`src/rtl/rsbs_serial_if.sv`:
```
// Handshake and operand/result bundle for the serial reverse-subtract unit.
// The requester drives start/operands; the unit returns status, result and flags.
interface rsbs_serial_if #(
   parameter int WIDTH = 32
);
   logic             start;
   logic [WIDTH-1:0] a;
   logic [WIDTH-1:0] b;
   logic             use_carry;
   logic             carry_in;
   logic             busy;
   logic             done;
   logic [WIDTH-1:0] result;
   logic             flag_n;
   logic             flag_z;
   logic             flag_c;
   logic             flag_v;

   modport master (
      output start, a, b, use_carry, carry_in,
      input  busy, done, result, flag_n, flag_z, flag_c, flag_v
   );

   modport slave (
      input  start, a, b, use_carry, carry_in,
      output busy, done, result, flag_n, flag_z, flag_c, flag_v
   );
endinterface

```
`src/rtl/rsbs_serial.sv`:
```
// Multi-cycle reverse subtract (b - a - borrow_in) with NZCV flags, CHUNK bits per clock,
// LSB chunk first, optional RSC borrow_in = ~carry_in.
module rsbs_serial #(
   parameter int WIDTH = 32,
   parameter int CHUNK = 8
) (
   input logic          clk,
   input logic          rst_n,
   rsbs_serial_if.slave bus
);
   localparam int NCHUNK = WIDTH / CHUNK;
   localparam int KW     = (NCHUNK > 1) ? $clog2(NCHUNK) : 1;

   typedef enum logic [1:0] {
      S_IDLE = 2'd0,
      S_RUN  = 2'd1,
      S_DONE = 2'd2
   } state_t;

   state_t           state_q, state_d;
   logic [WIDTH-1:0] a_q, a_d;
   logic [WIDTH-1:0] b_q, b_d;
   logic [WIDTH-1:0] work_q, work_d;
   logic [WIDTH-1:0] result_q, result_d;
   logic [KW-1:0]    k_q, k_d;
   logic             borrow_q, borrow_d;
   logic             a_msb_q, a_msb_d;
   logic             b_msb_q, b_msb_d;
   logic             flag_n_q, flag_n_d;
   logic             flag_z_q, flag_z_d;
   logic             flag_c_q, flag_c_d;
   logic             flag_v_q, flag_v_d;
   logic             busy_q, busy_d;
   logic             done_q, done_d;

   logic [CHUNK:0]   diff_s;
   logic [WIDTH-1:0] d_ext_s;
   logic [WIDTH-1:0] work_nxt_s;

   // Operands shift right one chunk per RUN cycle, so the active chunk always sits at the bottom;
   // the working register fills from the top so the last chunk lands in place.
   assign diff_s     = {1'b0, b_q[CHUNK-1:0]} - {1'b0, a_q[CHUNK-1:0]} - {{CHUNK{1'b0}}, borrow_q};
   assign d_ext_s    = WIDTH'(diff_s[CHUNK-1:0]);
   assign work_nxt_s = (work_q >> CHUNK) | (d_ext_s << (WIDTH - CHUNK));

   // Next-state, operand latch, chunk step and completion update.
   always_comb begin
      state_d  = state_q;
      a_d      = a_q;
      b_d      = b_q;
      work_d   = work_q;
      result_d = result_q;
      k_d      = k_q;
      borrow_d = borrow_q;
      a_msb_d  = a_msb_q;
      b_msb_d  = b_msb_q;
      flag_n_d = flag_n_q;
      flag_z_d = flag_z_q;
      flag_c_d = flag_c_q;
      flag_v_d = flag_v_q;

      case (state_q)
         S_IDLE, S_DONE: begin
            if (bus.start) begin
               a_d      = bus.a;
               b_d      = bus.b;
               a_msb_d  = bus.a[WIDTH-1];
               b_msb_d  = bus.b[WIDTH-1];
               borrow_d = bus.use_carry ? ~bus.carry_in : 1'b0;
               work_d   = '0;
               k_d      = '0;
               state_d  = S_RUN;
            end else begin
               state_d  = S_IDLE;
            end
         end
         S_RUN: begin
            a_d      = a_q >> CHUNK;
            b_d      = b_q >> CHUNK;
            work_d   = work_nxt_s;
            borrow_d = diff_s[CHUNK];
            if (k_q == KW'(NCHUNK - 1)) begin
               result_d = work_nxt_s;
               flag_n_d = work_nxt_s[WIDTH-1];
               flag_z_d = ~|work_nxt_s;
               flag_c_d = ~diff_s[CHUNK];
               flag_v_d = (a_msb_q != b_msb_q) && (work_nxt_s[WIDTH-1] != b_msb_q);
               k_d      = '0;
               state_d  = S_DONE;
            end else begin
               k_d      = k_q + KW'(1);
               state_d  = S_RUN;
            end
         end
         default: begin
            state_d = S_IDLE;
         end
      endcase

      busy_d = (state_d == S_RUN);
      done_d = (state_d == S_DONE);
   end

   // State and datapath registers; reset aborts any operation in flight.
   always_ff @(posedge clk or negedge rst_n) begin
      if (!rst_n) begin
         state_q  <= S_IDLE;
         a_q      <= '0;
         b_q      <= '0;
         work_q   <= '0;
         result_q <= '0;
         k_q      <= '0;
         borrow_q <= 1'b0;
         a_msb_q  <= 1'b0;
         b_msb_q  <= 1'b0;
         flag_n_q <= 1'b0;
         flag_z_q <= 1'b0;
         flag_c_q <= 1'b0;
         flag_v_q <= 1'b0;
         busy_q   <= 1'b0;
         done_q   <= 1'b0;
      end else begin
         state_q  <= state_d;
         a_q      <= a_d;
         b_q      <= b_d;
         work_q   <= work_d;
         result_q <= result_d;
         k_q      <= k_d;
         borrow_q <= borrow_d;
         a_msb_q  <= a_msb_d;
         b_msb_q  <= b_msb_d;
         flag_n_q <= flag_n_d;
         flag_z_q <= flag_z_d;
         flag_c_q <= flag_c_d;
         flag_v_q <= flag_v_d;
         busy_q   <= busy_d;
         done_q   <= done_d;
      end
   end

   assign bus.busy   = busy_q;
   assign bus.done   = done_q;
   assign bus.result = result_q;
   assign bus.flag_n = flag_n_q;
   assign bus.flag_z = flag_z_q;
   assign bus.flag_c = flag_c_q;
   assign bus.flag_v = flag_v_q;
endmodule

```
`src/flat_wrapper.sv`:
```
// flat-port wrapper written by rule: the top's interface ports become plain ports
module rsbs_serial_flat 
#(
   parameter int WIDTH = 32,
   parameter int CHUNK = 8
)
  (clk, rst_n, bus_start, bus_a, bus_b, bus_use_carry, bus_carry_in, bus_busy, bus_done, bus_result, bus_flag_n, bus_flag_z, bus_flag_c, bus_flag_v);
  rsbs_serial_if #(.WIDTH(WIDTH)) bus_i ();
  input logic clk;
  input logic rst_n;
  input wire logic [$bits(bus_i.start)-1:0] bus_start;
  input wire logic [$bits(bus_i.a)-1:0] bus_a;
  input wire logic [$bits(bus_i.b)-1:0] bus_b;
  input wire logic [$bits(bus_i.use_carry)-1:0] bus_use_carry;
  input wire logic [$bits(bus_i.carry_in)-1:0] bus_carry_in;
  output wire logic [$bits(bus_i.busy)-1:0] bus_busy;
  output wire logic [$bits(bus_i.done)-1:0] bus_done;
  output wire logic [$bits(bus_i.result)-1:0] bus_result;
  output wire logic [$bits(bus_i.flag_n)-1:0] bus_flag_n;
  output wire logic [$bits(bus_i.flag_z)-1:0] bus_flag_z;
  output wire logic [$bits(bus_i.flag_c)-1:0] bus_flag_c;
  output wire logic [$bits(bus_i.flag_v)-1:0] bus_flag_v;
  assign bus_i.start = bus_start;
  assign bus_i.a = bus_a;
  assign bus_i.b = bus_b;
  assign bus_i.use_carry = bus_use_carry;
  assign bus_i.carry_in = bus_carry_in;
  assign bus_busy = bus_i.busy;
  assign bus_done = bus_i.done;
  assign bus_result = bus_i.result;
  assign bus_flag_n = bus_i.flag_n;
  assign bus_flag_z = bus_i.flag_z;
  assign bus_flag_c = bus_i.flag_c;
  assign bus_flag_v = bus_i.flag_v;
  rsbs_serial #(.WIDTH(WIDTH), .CHUNK(CHUNK)) u_core (.clk(clk), .rst_n(rst_n), .bus(bus_i));
endmodule
```
`config.mk`:
```
export PLATFORM = asap7
export DESIGN_NAME = rsbs_serial_flat
export DESIGN_NICKNAME = d
export VERILOG_FILES = /design/src/rtl/rsbs_serial_if.sv /design/src/rtl/rsbs_serial.sv /design/src/flat_wrapper.sv
export SDC_FILE = /design/constraint.sdc
export NUM_CORES = 1
export LEC_CHECK = 0
export ABC_AREA = 1
export BUFFER_PORTS_ARGS = -buffer_cell BUFx2_ASAP7_75t_R
export CAP_MARGIN = 10
export CORE_ASPECT_RATIO = 0.8
export CORE_MARGIN = 1
export CORE_UTILIZATION = 30
export CORNER = BC
export DETAILED_ROUTE_END_ITERATION = 12
export PLACE_DENSITY_LB_ADDON = 0.15
export SLEW_MARGIN = 20
export SYNTH_ARGS = -nofsm -noshare
export SYNTH_HDL_FRONTEND = slang
export SYNTH_SLANG_ARGS = --single-unit
```
`constraint.sdc`:
```
# times in ps, capacitances in fF
create_clock -name clk -period 330 [get_ports clk]
set_input_delay 33 -clock clk [delete_from_list [all_inputs] [get_ports clk]]
set_output_delay 33 -clock clk [all_outputs]
set_load 0.5 [all_outputs]
```
==> results.md, run 1 <==
Drt:
- Before antenna repair, the detailed router went through 4 iterations.
- After detailed routing, the wire length on M2 is 992 um.
- The length of routed M4 wiring is 145 um.
- Once detail routing completed, the nets flagged for antenna violations numbered 0.
- The routed design uses 921 um of M3 wire.
- Dividing the detail-routed wire length by the instance count gives 2.06 um.
- The final route contains 6703 vias.
- Dividing the detail-routed via count by the number of cells gives 6.50.
- The total length of routed wires is 2120 um.
- After detailed routing, the number of remaining DRC violations is 0.
- After the first detailed-routing iteration, the DRC count stood at 238.

Floorplanning:
- The initial cell density of the core is 30.4%.
- The horizontal extent of the die is 21.4 um.
- Row generation in the floorplan step produced 57 rows.
- The die covers 377 um2.
- In this run the count of I/O pins placed on the die edge is 107.
- The core region area is 298 um2.
- The y dimension of the die is 17.6 um.

STA:
- Static timing analysis puts the maximum clock frequency at 3740 MHz.
- The transition time at the pin with the least slew margin is 214 ps.
- The count of final setup violators is 0.
- Setup repair after global routing left no endpoint under its margin.
- On the final layout, the worst clock skew is 3.71 ps.
- The number of slew-limit violations in the final report was 0.
- The total negative slack is 0 ps.
- The number of endpoints with negative hold slack in the final report is 0.
- The clock period could shrink to 268 ps.
- The worst pin sits at a relative slew slack of 33.1%.
- The part of the cycle the worst path needs is 81.1%.

Final layout:
- The core utilization of the finished layout is 39.1%.
- From synthesis to final layout, the design area changed by 28.7%.
- The library cell used most frequently in the layout, excluding fill and tap cells, is BUFx2_ASAP7_75t_R.
- The antenna diode count is 0.
- The area used by sequential logic in the layout is 49.3 um2.
- The final design area excluding fillers is 117 um2.
- The proportion of layout cells with a drive suffix above 1 is 29.3%.
- The final cell count without fillers is 1032.
- The area of combinational cells with multiple inputs is 32.7 um2.
- The top cell types in the final layout, fill and taps aside, are 187 x BUFx2_ASAP7_75t_R, 130 x DFFASRHQNx1_ASAP7_75t_R, 130 x TIEHIx1_ASAP7_75t_R.
- The filler cell count is 1579.
- The net total in the final layout is 977.

Placed design:
- The number of cells in the design after placement is 920.
- Detailed placement ended at an HPWL of 1450 um.
- The cell area after placement is 106 um2.
- The count of buffers added on input and output ports is 106.
- The placer's final routability congestion estimate is 0.543.

Yosys:
- The share of synthesized area occupied by flip-flops and latches is 54.3%.
- The average footprint of a synthesized cell is 0.152 um2.
- The summed instance area of the synthesized netlist is 90.8 um2.
- After synthesis the netlist holds a flip-flop and latch count of 130.
- The cell count after synthesis is 599.
- Counting distinct cell types in the post-synthesis netlist gives 31.
- For this run, the number of Yosys warnings is 1.

Outcome:
- The run finished with clean final reports.

GRT:
- The total routing usage reported by global routing is 6.94%.
- The wire length of the first global-routing pass is 3220 um.
- Entering global routing, the biggest net connects 81 pins.
- The number of global-route vias before repair is 5896.
- The remaining global-route overflow is 0.

Setup path:
- The critical path data required time is 297 ps.
- The critical path launch point type is a flip-flop.
- The arrival time at the worst endpoint is 235 ps.
- The maximum fanout encountered on the critical timing path is 65.
- The category of the most critical setup path is flip-flop to output pin.
- The largest single stage delay on the critical path is 55 ps.
- The library cell contributing the largest single delay on the critical path is INVx1_ASAP7_75t_R.
- For the worst flop-to-flop path, the logic depth is 11.
- The endpoint type of the worst setup path is an output pin.
- Walking the worst path, the cells encountered are BUFx3, INVx1, BUFx2.

Clock tree:
- The maximum level of the CTS H-tree is 4.
- TritonCTS built the clock tree.
- The clock transition at the registers of the reported paths is 11 ps.
- Clock tree synthesis inserted a total of 17 buffers.
- At the later pin of the worst-skew pair, clock insertion delay measures 62 ps.
- The largest buffer count on any clock path is 2.
- Once the clock tree was built, the resizer swapped 0 gates to a different size.
- The root buffer cell chosen for the clock tree is BUFx4_ASAP7_75t_R.
- The total clock sinks is 130.

Power:
- The leakage power is 0.0501 uW.
- Dividing total power by cell area gives a power density of 28900 mW/mm2.
- The worst-case IR drop observed on VDD is 7890 uV.

Flow run:
- The max capacitance violation total is 0.

Hold path:
- The path class of the lowest-slack min-delay path is input port to flip-flop.
- The count of cells along the worst hold path is 3.
==> synth_stat cells <==
cell	number	area, um2
AND2x2_ASAP7_75t_R	10	0.875
AND2x4_ASAP7_75t_R	1	0.146
AND3x1_ASAP7_75t_R	52	4.55
AND4x1_ASAP7_75t_R	5	0.510
AO21x1_ASAP7_75t_R	39	3.41
AO221x1_ASAP7_75t_R	48	7.00
AO22x2_ASAP7_75t_R	2	0.292
AO32x1_ASAP7_75t_R	28	3.27
AOI21x1_ASAP7_75t_R	4	0.467
BUFx2_ASAP7_75t_R	36	2.62
BUFx3_ASAP7_75t_R	2	0.175
DFFASRHQNx1_ASAP7_75t_R	130	49.3
FAx1_ASAP7_75t_R	2	0.408
INVx1_ASAP7_75t_R	128	5.60
INVx2_ASAP7_75t_R	6	0.350
INVx3_ASAP7_75t_R	1	0.0729
MAJx2_ASAP7_75t_R	1	0.131
NAND2x1_ASAP7_75t_R	17	1.49
NAND2x2_ASAP7_75t_R	3	0.437
NAND3x1_ASAP7_75t_R	1	0.160
NOR2x1_ASAP7_75t_R	43	3.76
NOR2x2_ASAP7_75t_R	5	0.729
NOR3x1_ASAP7_75t_R	1	0.160
OA21x2_ASAP7_75t_R	1	0.102
OA22x2_ASAP7_75t_R	1	0.146
OAI21x1_ASAP7_75t_R	7	0.816
OAI22x1_ASAP7_75t_R	10	1.46
TIEHIx1_ASAP7_75t_R	1	0.0437
XNOR2x2_ASAP7_75t_R	4	0.642
XOR2x1_ASAP7_75t_R	5	0.875
XOR2x2_ASAP7_75t_R	5	0.802
==> stage by stage <==
stage | total power [uW] | setup WS, ps | hold WS [ps]
after floorplan | 2460 | 93.8 | 16.1
after CTS | 3390 | 47.0 | 0.674
after detailed placement | 2720 | 74.6 | 40.0
after global routing | 3510 | 42.9 | 0.0693
final | 3380 | 62.3 | 3.03
after global placement | 2720 | 79.9 | 39.7
==> area by class of cell <==
| type | count | area share (%) |
|---|---|---|
| sequential | 130 | 42.2 |
| multi-input combinational | 295 | 28.0 |
| timing repair buffer | 197 | 12.5 |
| inverter | 135 | 5.16 |
| tie | 130 | 4.87 |
| clock buffer | 24 | 3.99 |
| tap | 114 | 2.85 |
| clock inverter | 7 | 0.462 |
==> worst max-delay path: cells and delay by family, from the launching register on <==
kind	cells	cell delay, ps
buffers and inverters	3	125
flip-flops	1	46
==> sequential cells by signal, indices dropped and copies added, names as in the netlist, 2 cells and up <==
name	flops
u_core.work_q	24
u_core.bus.result	32
u_core.a_q	32
u_core.b_q	32
u_core.k_q	2
==> what timing repair did <==
item	in CTS	in global routing
hold endpoints to repair	88	0
setup buffers	0	0
hold buffers	81	0
==> layer usage <==
metal	vias to the layer above	global-route usage (%)	share of wire (%)
M3	315	12.0	43
M7	-	0	0
M5	0	1.99	3.0
M4	74	2.30	6.8
M2	3837	18.1	47
M1	2477	-	-
M6	0	0	0
==> kinds of logic after synthesis <==
| kind of cell | after synthesis | share of synthesized area (%) |
|---|---|---|
| buffers and inverters | 173 | 9.72 |
| XOR/XNOR | 14 | 2.55 |
| flip-flops | 130 | 54.3 |
| other | 1 | 0.0482 |
| AO/OA/AOI/OAI | 140 | 18.7 |
| AND/OR/NAND/NOR | 138 | 14.1 |
| adder cells (fa/ha/maj) | 3 | 0.594 |
==> path summary, 6_finish.rpt <==
check                      slack, ps                 start                   end
min                                3             bus_start     u_core.state_q[0]
min in group asynchronous          7                 rst_n        u_core.a_q[26]
max                               62     u_core.state_q[0]              bus_busy
min reg2reg                       40  u_core.bus.result[7]  u_core.bus.result[7]
max in group asynchronous        225                 rst_n        u_core.a_q[23]
max reg2reg                       70         u_core.b_q[0]     u_core.bus.flag_z
==> report_power, final <==
group / total [uW] / switching (uW) / internal, uW / leakage (uW)
clock network: 651 / 249 / 402 / 0.00477
registers: 1090 / 164 / 925 / 0.0144
logic: 1640 / 914 / 726 / 0.0309
total: 3380 / 1330 / 2050 / 0.0501
(Power assumes the default switching activity.)
==> run 2, diff against run 1 <==
--- a/config.mk
+++ b/config.mk
@@ -5,7 +5,7 @@
 export SDC_FILE = /design/constraint.sdc
 export NUM_CORES = 1
 export LEC_CHECK = 0
-export ABC_AREA = 1
+export ABC_AREA = 0
 export BUFFER_PORTS_ARGS = -buffer_cell BUFx2_ASAP7_75t_R
 export CAP_MARGIN = 10
 export CORE_ASPECT_RATIO = 0.8
==> constraint.sdc (replaced) <==
# times in ps, capacitances in fF
create_clock -name clk -period 270 [get_ports clk]
set_input_delay 27 -clock clk [delete_from_list [all_inputs] [get_ports clk]]
set_output_delay 27 -clock clk [all_outputs]
set_load 0.5 [all_outputs]
==> run 2 against run 1 <==
Effect of this change:
- clock power up 24%
- hold slack better by 0.61 ps
- register-to-register slack worse by 67 ps
- setup slack worse by 59 ps
- cell count up 2.8%
- synthesized area down 2.6%
- combinational power up 34%
- critical endpoint is now u_core.bus.flag_z
- largest power group unchanged
- highest routed layer unchanged
==> results.md, run 2 <==
Drt:
- The length of routed M4 wiring came to 178 um (+23%).
- The number of routed nets with antenna violations is 0 (unchanged).
- The via count is 7006 (+4.5%).
- The average via count per standard cell is 6.60 (+1.7%).
- The M2 wire length came to 916 um (-7.7%).
- The initial DRC count is 187 (-21%).
- The total length of routed wires came to 2160 um (+1.9%).
- The average routed wire per standard cell was 2.04 um (-0.90%).
- The first-pass iteration count of the detailed router is 4 (unchanged).
- The residual DRC count was 0 (unchanged).
- The routed wire length on M3 is 988 um (+7.3%).

Placed design:
- The placer's final routability congestion estimate is 0.558 (+2.9%).
- The cell area after placement is 104 um2 (-1.9%).
- The total half-perimeter wirelength after legalization and detailed placement is 1490 um (+2.7%).
- The post-placement setup slack came to 6.85 ps (-67.7 ps).
- The count of input and output buffers came to 106 (unchanged).

Yosys:
- The predominant post-synthesis flop cell is DFFASRHQNx1_ASAP7_75t_R.
- The commonest cells after synthesis are 130 x DFFASRHQNx1_ASAP7_75t_R, 103 x INVx1_ASAP7_75t_R, 64 x AO32x1_ASAP7_75t_R.
- The post-synthesis share of cell area spent on full adders, half adders and majority gates came to 0.907% (+0.31 points).
- The summed instance area of the synthesized netlist is 88.4 um2 (-2.6%).
- The register bit count reported by yosys is 130 (unchanged).
- The number of warnings reported in the yosys synthesis log is 1 (unchanged).
- By area the synthesized netlist is led by DFFASRHQNx1_ASAP7_75t_R 56%, AO32x1_ASAP7_75t_R 8.4%, AO21x1_ASAP7_75t_R 5.9%.
- The simple-gate portion of the synthesized area is 7.41% (-6.7 points).
- The average footprint of a synthesized cell is 0.157 um2 (+3.8%).
- The compound-cell area share of the yosys netlist is 25.0% (+6.3 points).
- The combinational family with the most area after synthesis is compound AO/OA/AOI/OAI gates.
- By instance count, the leading cell after synthesis is DFFASRHQNx1_ASAP7_75t_R.
- The area share of xor/xnor cells in the synthesized design is 2.36% (-0.20 points).
- The post-synthesis async set-or-reset flop share was 100% (unchanged).
- The count of distinct cell types in the synthesized netlist is 35 (+13%).
- The cell count after synthesis was 562 (-6.2%).
- The top-area cell type share of the netlist area is 55.7% (+1.5 points).
- The share of synthesized area occupied by flip-flops and latches is 55.7% (+1.5 points).
- Summed over all instances, the cell type with the most area after synthesis is DFFASRHQNx1_ASAP7_75t_R.

Final layout:
- The library cell used most frequently in the layout, excluding fill and tap cells, is BUFx2_ASAP7_75t_R.
- The final design area excluding fillers is 120 um2 (+2.3%).
- The antenna diode count is 0 (unchanged).
- In the layout the commonest cells are 247 x BUFx2_ASAP7_75t_R, 130 x DFFASRHQNx1_ASAP7_75t_R, 130 x TIEHIx1_ASAP7_75t_R.
- The proportion of layout cells with a drive suffix above 1 came to 38.3% (+8.9 points).
- The area growth from synthesis to layout is 35.2%.
- The net total in the final layout is 1007 (+3.1%).

Floorplanning:
- The die area is 368 um2 (-2.4%).
- The I/O pin count is 107 (unchanged).
- The horizontal extent of the die is 21.2 um (-1.2%).
- The core region area is 289 um2 (-3.1%).
- The initial cell density of the core is 30.6% (+0.16 points).
- The y dimension of the die is 17.4 um (-1.2%).
- The number of rows in the core area was 56 (-1.8%).

Clock tree:
- The maximum level of the CTS H-tree was 4 (unchanged).
- The TritonCTS buffer count is 17 (unchanged).
- TritonCTS built the clock tree.
- The total clock sinks is 130 (unchanged).
- The root buffer cell is BUFx4_ASAP7_75t_R.
- The largest buffer count on any clock path is 2 (unchanged).
- The clock latency on the worst-skew pair was 65 ps (+3 ps).
- The clock transition at the registers of the reported paths is 12 ps (about the same).

Setup path:
- The depth of the most critical reg-to-reg path was 9 (-2).
- The arrival time at the worst endpoint is 314 ps (+79 ps).
- The critical path data required time is 317 ps (+20 ps).
- The largest incremental delay on the critical path is 52 ps (-3 ps).
- The maximum fanout encountered on the critical timing path is 3 (-95%).
- The worst setup path is captured at a flip-flop.
- The critical path goes through FAx1, INVx1, FAx1, OR2x2, OA21x2, XOR2x2, AND3x1, AND5x1, AO32x2.
- The critical path launch point type is a flip-flop.
- The most used cell along the critical path is FAx1_ASAP7_75t_R.
- The category of the most critical setup path is flip-flop to flip-flop.
- On the critical path, the stage with the largest delay is an instance of DFFASRHQNx1_ASAP7_75t_R.

Power:
- The power per cell area was 37300 mW/mm2 (+29%).
- The maximum VDD drop is 9920 uV (+26%).
- The leakage power is 0.0529 uW (+5.7%).

Outcome:
- The flow ran to the end, and the final reports show no timing, DRC or antenna violations.

STA:
- The number of slew-limit violations in the final report came to 0 (unchanged).
- Based on the critical path, the design can be clocked at up to 3750 MHz.
- The worst slew margin relative to its limit came to 66.3% (+33 points).
- The final setup skew is 6.63 ps (+2.92 ps).
- The post-layout minimum cycle time is 267 ps.
- After layout, the worst path uses 98.8% of the clock period.
- The transition time at the pin with the least slew margin came to 108 ps (-106 ps).
- The final setup slack of the worst path is 3.27 ps (-59.0 ps).
- Setup repair after global routing could not meet its margin everywhere.
- The count of final setup violators is 0 (unchanged).
- The number of endpoints with negative hold slack in the final report is 0 (unchanged).

Hold path:
- The tightest min-delay check is of the input port to flip-flop type.
- The count of cells along the worst hold path is 4 (+1).

GRT:
- The total routing usage reported by global routing came to 7.33% (+0.39 points).
- The number of global-route vias before repair is 6713 (+14%).
- The wire length of the first global-routing pass is 3420 um (+6.1%).
- The maximum number of pins on one net before global-route repair is 52 (-36%).
- The remaining global-route overflow is 0 (unchanged).

Flow run:
- The max capacitance violation total came to 0 (unchanged).
## run 2: cell types whose count changed after synthesis, sizes merged, moves of 5 or more
cell   change
OAI21      -5
AO221     -42
NAND2     +13
AND3      -49
OA21      +32
NOR2      -38
OAI22     +13
AO21      +21
AO32      +37
INV       -30
XOR2       -5
## run 2: timing repair
action	CTS	global route
endpoints found under the hold margin	91	10
hold buffers	130	10
resized for setup	0	1
setup endpoints to repair	0	1
setup buffers	0	3
## run 2: kinds of logic after synthesis
logic type      Yosys count
other cells               1
fa+ha+maj                 5
simple gates             71
buf+inv                 143
xor+xnor                 13
compound gates          199
flops                   130
## run 2: area by class of cell
type,count,area (um2)
Fill cell,1450,170
Sequential cell,130,49.3
Clock inverter,6,0.496
Clock buffer,26,4.86
Inverter,105,4.65
Tie cell,130,5.69
Multi-Input combinational cell,288,31.5
Timing Repair Buffer,264,19.8
Tap cell,112,3.27
## run 2: report_power, final
| part | total [uW] | internal, uW | switching, uW |
|---|---|---|---|
| registers | 1450 | 1200 | 246 |
| clock network | 809 | 504 | 305 |
| logic | 2200 | 1110 | 1090 |
## run 2: stage by stage
stage,instances,hold WS (ps),setup TNS (ps),total power [uW],util (%)
finish,1061,3.65,0,4450,41.4
global placement,886,35.2,0,3530,35.9
floorplan,691,10.1,0,3160,-
detailed placement,886,34.7,0,3550,35.9
CTS,1048,0.224,0,4430,41.0
global route,1061,0.358,-7.06,4620,41.4
## run 2: per-layer routing
layer  GRT usage, %  up-vias  part of all wire, %
M5             2.32        0                  3.7
M2             18.0     3960                   42
M6                0        0                    0
M7                0        -                    0
M4             2.45       85                  8.2
M1                -     2574                    -
M3             13.4      387                   46
## run 2: critical path: cells and delay by family (launching register included)
kind            cells  cell delay (ps)
xor+xnor            1               26
compound gates      2               37
flops               1               52
simple gates        3               67
fa+ha+maj           2               50
buf+inv             1               18
## run 2: path summary, 6_finish.rpt
check | startpoint | to | slack [ps]
min in group asynchronous | rst_n | u_core.b_q[29] | 4
hold / removal | bus_b[14] | u_core.b_q[14] | 4
max in group asynchronous | rst_n | u_core.work_q[11] | 225
hold reg to reg | u_core.bus.result[7] | u_core.bus.result[7] | 41
setup reg to reg | u_core.a_q[0] | u_core.bus.flag_z | 3
setup / recovery | u_core.a_q[0] | u_core.bus.flag_z | 3
==> run 3, diff against run 2 <==
--- a/config.mk
+++ b/config.mk
@@ -13,7 +13,8 @@
 export CORE_UTILIZATION = 30
 export CORNER = BC
 export DETAILED_ROUTE_END_ITERATION = 12
-export PLACE_DENSITY_LB_ADDON = 0.15
+export PLACE_DENSITY_LB_ADDON = 0.25
+export SETUP_SLACK_MARGIN = 15.0
 export SLEW_MARGIN = 20
 export SYNTH_ARGS = -nofsm -noshare
 export SYNTH_HDL_FRONTEND = slang
==> run 3 against run 2 <==
Effect of this change:
- die area stayed put
- count of clock-buffer cells in the layout rose by 1
- highest routed layer unchanged
- design area down 0.79%
- sequential cell count did not move
- core utilization is 0.33 points lower
- combinational power is essentially flat
- clock power is 5.8% lower
- critical path depth stayed put
- routed wire length decreased by 3.5%
- non-clock buffer count fell by 9
- hold slack got worse by 0.66 ps
==> results.md, run 3 (synthesis gave the netlist of run 2 again) <==
Drt:
- The initial DRC count is 218 (+17%).
- The total length of routed wires is 2090 um (-3.5%).
- The number of routed nets with antenna violations is 0 (unchanged).
- The first-pass iteration count of the detailed router was 4 (unchanged).
- The via count is 6929 (-1.1%).
- The average routed wire per standard cell is 1.99 um (-2.5%).
- The average via count per standard cell is 6.60 (about the same).
- The residual DRC count is 0 (unchanged).

Power:
- The portion of total power attributed to combinational logic is 50.2% (+0.8 points).
- The power share of the clock group is 17.2% (-1.0 points).
- The maximum VDD drop was 9170 uV (-7.6%).
- The switching power is 1620 uW (-1.7%).
- The sequential fraction of design power is 32.6% (about the same).
- The power per cell area is 37400 mW/mm2 (+0.32%).
- The leakage power is 0.0523 uW (-1.1%).
- The switching share of power is 36.4% (-0.45 points).
- The internal power summed over all cells is 2820 uW (+0.24%).

GRT:
- The remaining global-route overflow is 0 (unchanged).
- The number of global-route vias before repair is 6482 (-3.4%).
- The total routing usage reported by global routing is 7.07% (-0.26 points).
- The wire length of the first global-routing pass is 3290 um (-3.6%).
- The maximum number of pins on one net before global-route repair is 50 (-3.8%).

Floorplanning:
- The number of rows in the core area is 56 (unchanged).
- The y dimension of the die came to 17.4 um (unchanged).
- The horizontal extent of the die was 21.2 um (unchanged).
- The die area came to 368 um2 (unchanged).
- The core region area came to 289 um2 (unchanged).
- The initial cell density of the core is 30.6% (unchanged).
- The I/O pin count is 107 (unchanged).

Setup path:
- The arrival time at the worst endpoint is 303 ps (-11 ps).
- The maximum fanout encountered on the critical timing path was 3 (unchanged).
- The critical path data required time was 319 ps (+2 ps).
- The category of the most critical setup path is flip-flop to flip-flop.
- The end of the worst register-to-register path is u_core.bus.flag_z.
- The worst setup path is launched from a flip-flop.
- The beginning of the worst register-to-register path is u_core.borrow_q.
- The depth of the most critical reg-to-reg path was 9 (unchanged).
- The reg2reg setup slack is 16 ps (+13 ps).
- The worst setup path is captured at a flip-flop.

Hold path:
- The path class of the tightest hold or removal check is input port to flip-flop.
- The critical hold path startpoint is bus_b[6].
- The count of cells along the worst hold path is 4 (unchanged).
- The path with the worst hold slack has its endpoint at u_core.b_q[6].

Clock tree:
- The largest buffer count on any clock path was 2 (unchanged).
- The clock latency on the worst-skew pair came to 64 ps (about the same).
- The total clock sinks came to 130 (unchanged).
- The TritonCTS clock tree is done.
- The root buffer cell is BUFx4_ASAP7_75t_R.
- The maximum level of the CTS H-tree was 4 (unchanged).
- The TritonCTS buffer count came to 17 (unchanged).
- The clock transition at the registers of the reported paths is 11 ps (about the same).

Placed design:
- The count of input and output buffers is 106 (unchanged).
- The total half-perimeter wirelength after legalization and detailed placement is 1390 um (-6.5%).
- The placer's final routability congestion estimate is 0.557 (-0.27%).
- The cell area after placement is 104 um2 (+0.11%).

Outcome:
- The flow ran to the end, and the final reports show no timing, DRC or antenna violations.

STA:
- The maximum frequency from static timing analysis is 3940 MHz (+5.1%).
- The count of final setup violators is 0 (unchanged).
- Setup repair after global routing could not meet its margin everywhere.
- The worst hold margin is 2.98 ps (-0.663 ps).
- The total negative slack is 0 ps (unchanged).
- The transition time at the pin with the least slew margin is 131 ps (+23.0 ps).
- The final setup skew was 5.09 ps (-1.55 ps).
- The worst slew margin relative to its limit is 59.1% (-7.2 points).
- The part of the cycle the worst path needs is 94.0% (-4.8 points).
- The post-layout minimum cycle time is 254 ps (-13.0 ps).
- The number of endpoints with negative hold slack in the final report is 0 (unchanged).
- The number of slew-limit violations in the final report is 0 (unchanged).

Final layout:
- The proportion of layout cells with a drive suffix above 1 is 37.5% (-0.72 points).
- The final design area excluding fillers is 119 um2 (-0.79%).
- Leaving out fill and tap cells, the most frequent cells in the layout are 234 x BUFx2_ASAP7_75t_R, 130 x DFFASRHQNx1_ASAP7_75t_R, 130 x TIEHIx1_ASAP7_75t_R.
- The antenna diode count is 0 (unchanged).
- The net total in the final layout came to 998 (-0.89%).
- The library cell used most frequently in the layout, excluding fill and tap cells, is BUFx2_ASAP7_75t_R.
- Relative to the synthesized area, the layout overhead comes to 34.1%.

Flow run:
- The max capacitance violation total is 0 (unchanged).
-- run 3: worst max-delay path, cell delays in order, from the launching register on --
cell	delay [ps]
DFFASRHQNx1_ASAP7_75t_R	50
FAx1_ASAP7_75t_R	22
INVx1_ASAP7_75t_R	16
FAx1_ASAP7_75t_R	25
OR2x2_ASAP7_75t_R	23
OA21x2_ASAP7_75t_R	16
XOR2x2_ASAP7_75t_R	25
AND3x1_ASAP7_75t_R	17
AND5x1_ASAP7_75t_R	26
AO32x2_ASAP7_75t_R	21
-- run 3: worst max-delay path by stage --
stage | startpoint | endpoint | depth (start not counted)
2_1_floorplan | u_core.b_q[0] | u_core.bus.flag_z | 10
3_3_place_gp | u_core.b_q[0] | u_core.bus.flag_z | 8
3_5_place_dp | u_core.b_q[0] | u_core.bus.flag_z | 8
4_1_cts | u_core.borrow_q | u_core.bus.flag_z | 9
5_1_grt | u_core.borrow_q | u_core.bus.flag_z | 9
6_report | u_core.borrow_q | u_core.bus.flag_z | 9
-- run 3: per-layer routing --
layer / routed length (um) / vias up / global-route usage [%]
M3: 964 / 440 / 13.0
M2: 872 / 3848 / 17.3
M6: 0 / 0 / 0
M4: 173 / 87 / 2.31
M5: 76 / 0 / 2.30
M7: 0 / - / 0
M1: - / 2554 / -
-- run 3: layout make-up --
cell class	count	area [um2]
Multi-Input combinational cell	288	31.5
Sequential cell	130	49.3
Tie cell	130	5.69
Clock inverter	3	0.233
Inverter	105	4.65
Clock buffer	27	4.72
Fill cell	1466	170
Timing Repair Buffer	255	19.2
Tap cell	112	3.27
-- run 3: power by group through the flow --
stage,Combinational (uW),Clock [uW],Sequential [uW]
2_1_floorplan,1740,0,1420
5_1_grt,2350,798,1460
4_1_cts,2220,772,1440
3_5_place_dp,2060,0,1460
6_report,2230,762,1440
3_3_place_gp,2060,0,1460
-- run 3: repair_timing --
item / CTS / global route
cloned: 0 / 0
hold buffers: 123 / 1
endpoints found under the setup margin: 1 / 3
setup buffers: 6 / 2
gates resized for setup: 1 / 0
pin swaps: 7 / 0
endpoints found under the hold margin: 103 / 1
-- run 3: stage by stage --
| stage | instances | setup WS [ps] | power [uW] | utilization (%) |
|---|---|---|---|---|
| finish | 1050 | 16.2 | 4430 | 41.0 |
| global route | 1050 | 6.35 | 4610 | 41.0 |
| CTS | 1047 | 15.4 | 4430 | 40.9 |
| detailed placement | 888 | 3.22 | 3520 | 35.9 |
| global placement | 888 | 7.43 | 3520 | 35.9 |
| floorplan | 691 | 15.8 | 3160 | - |
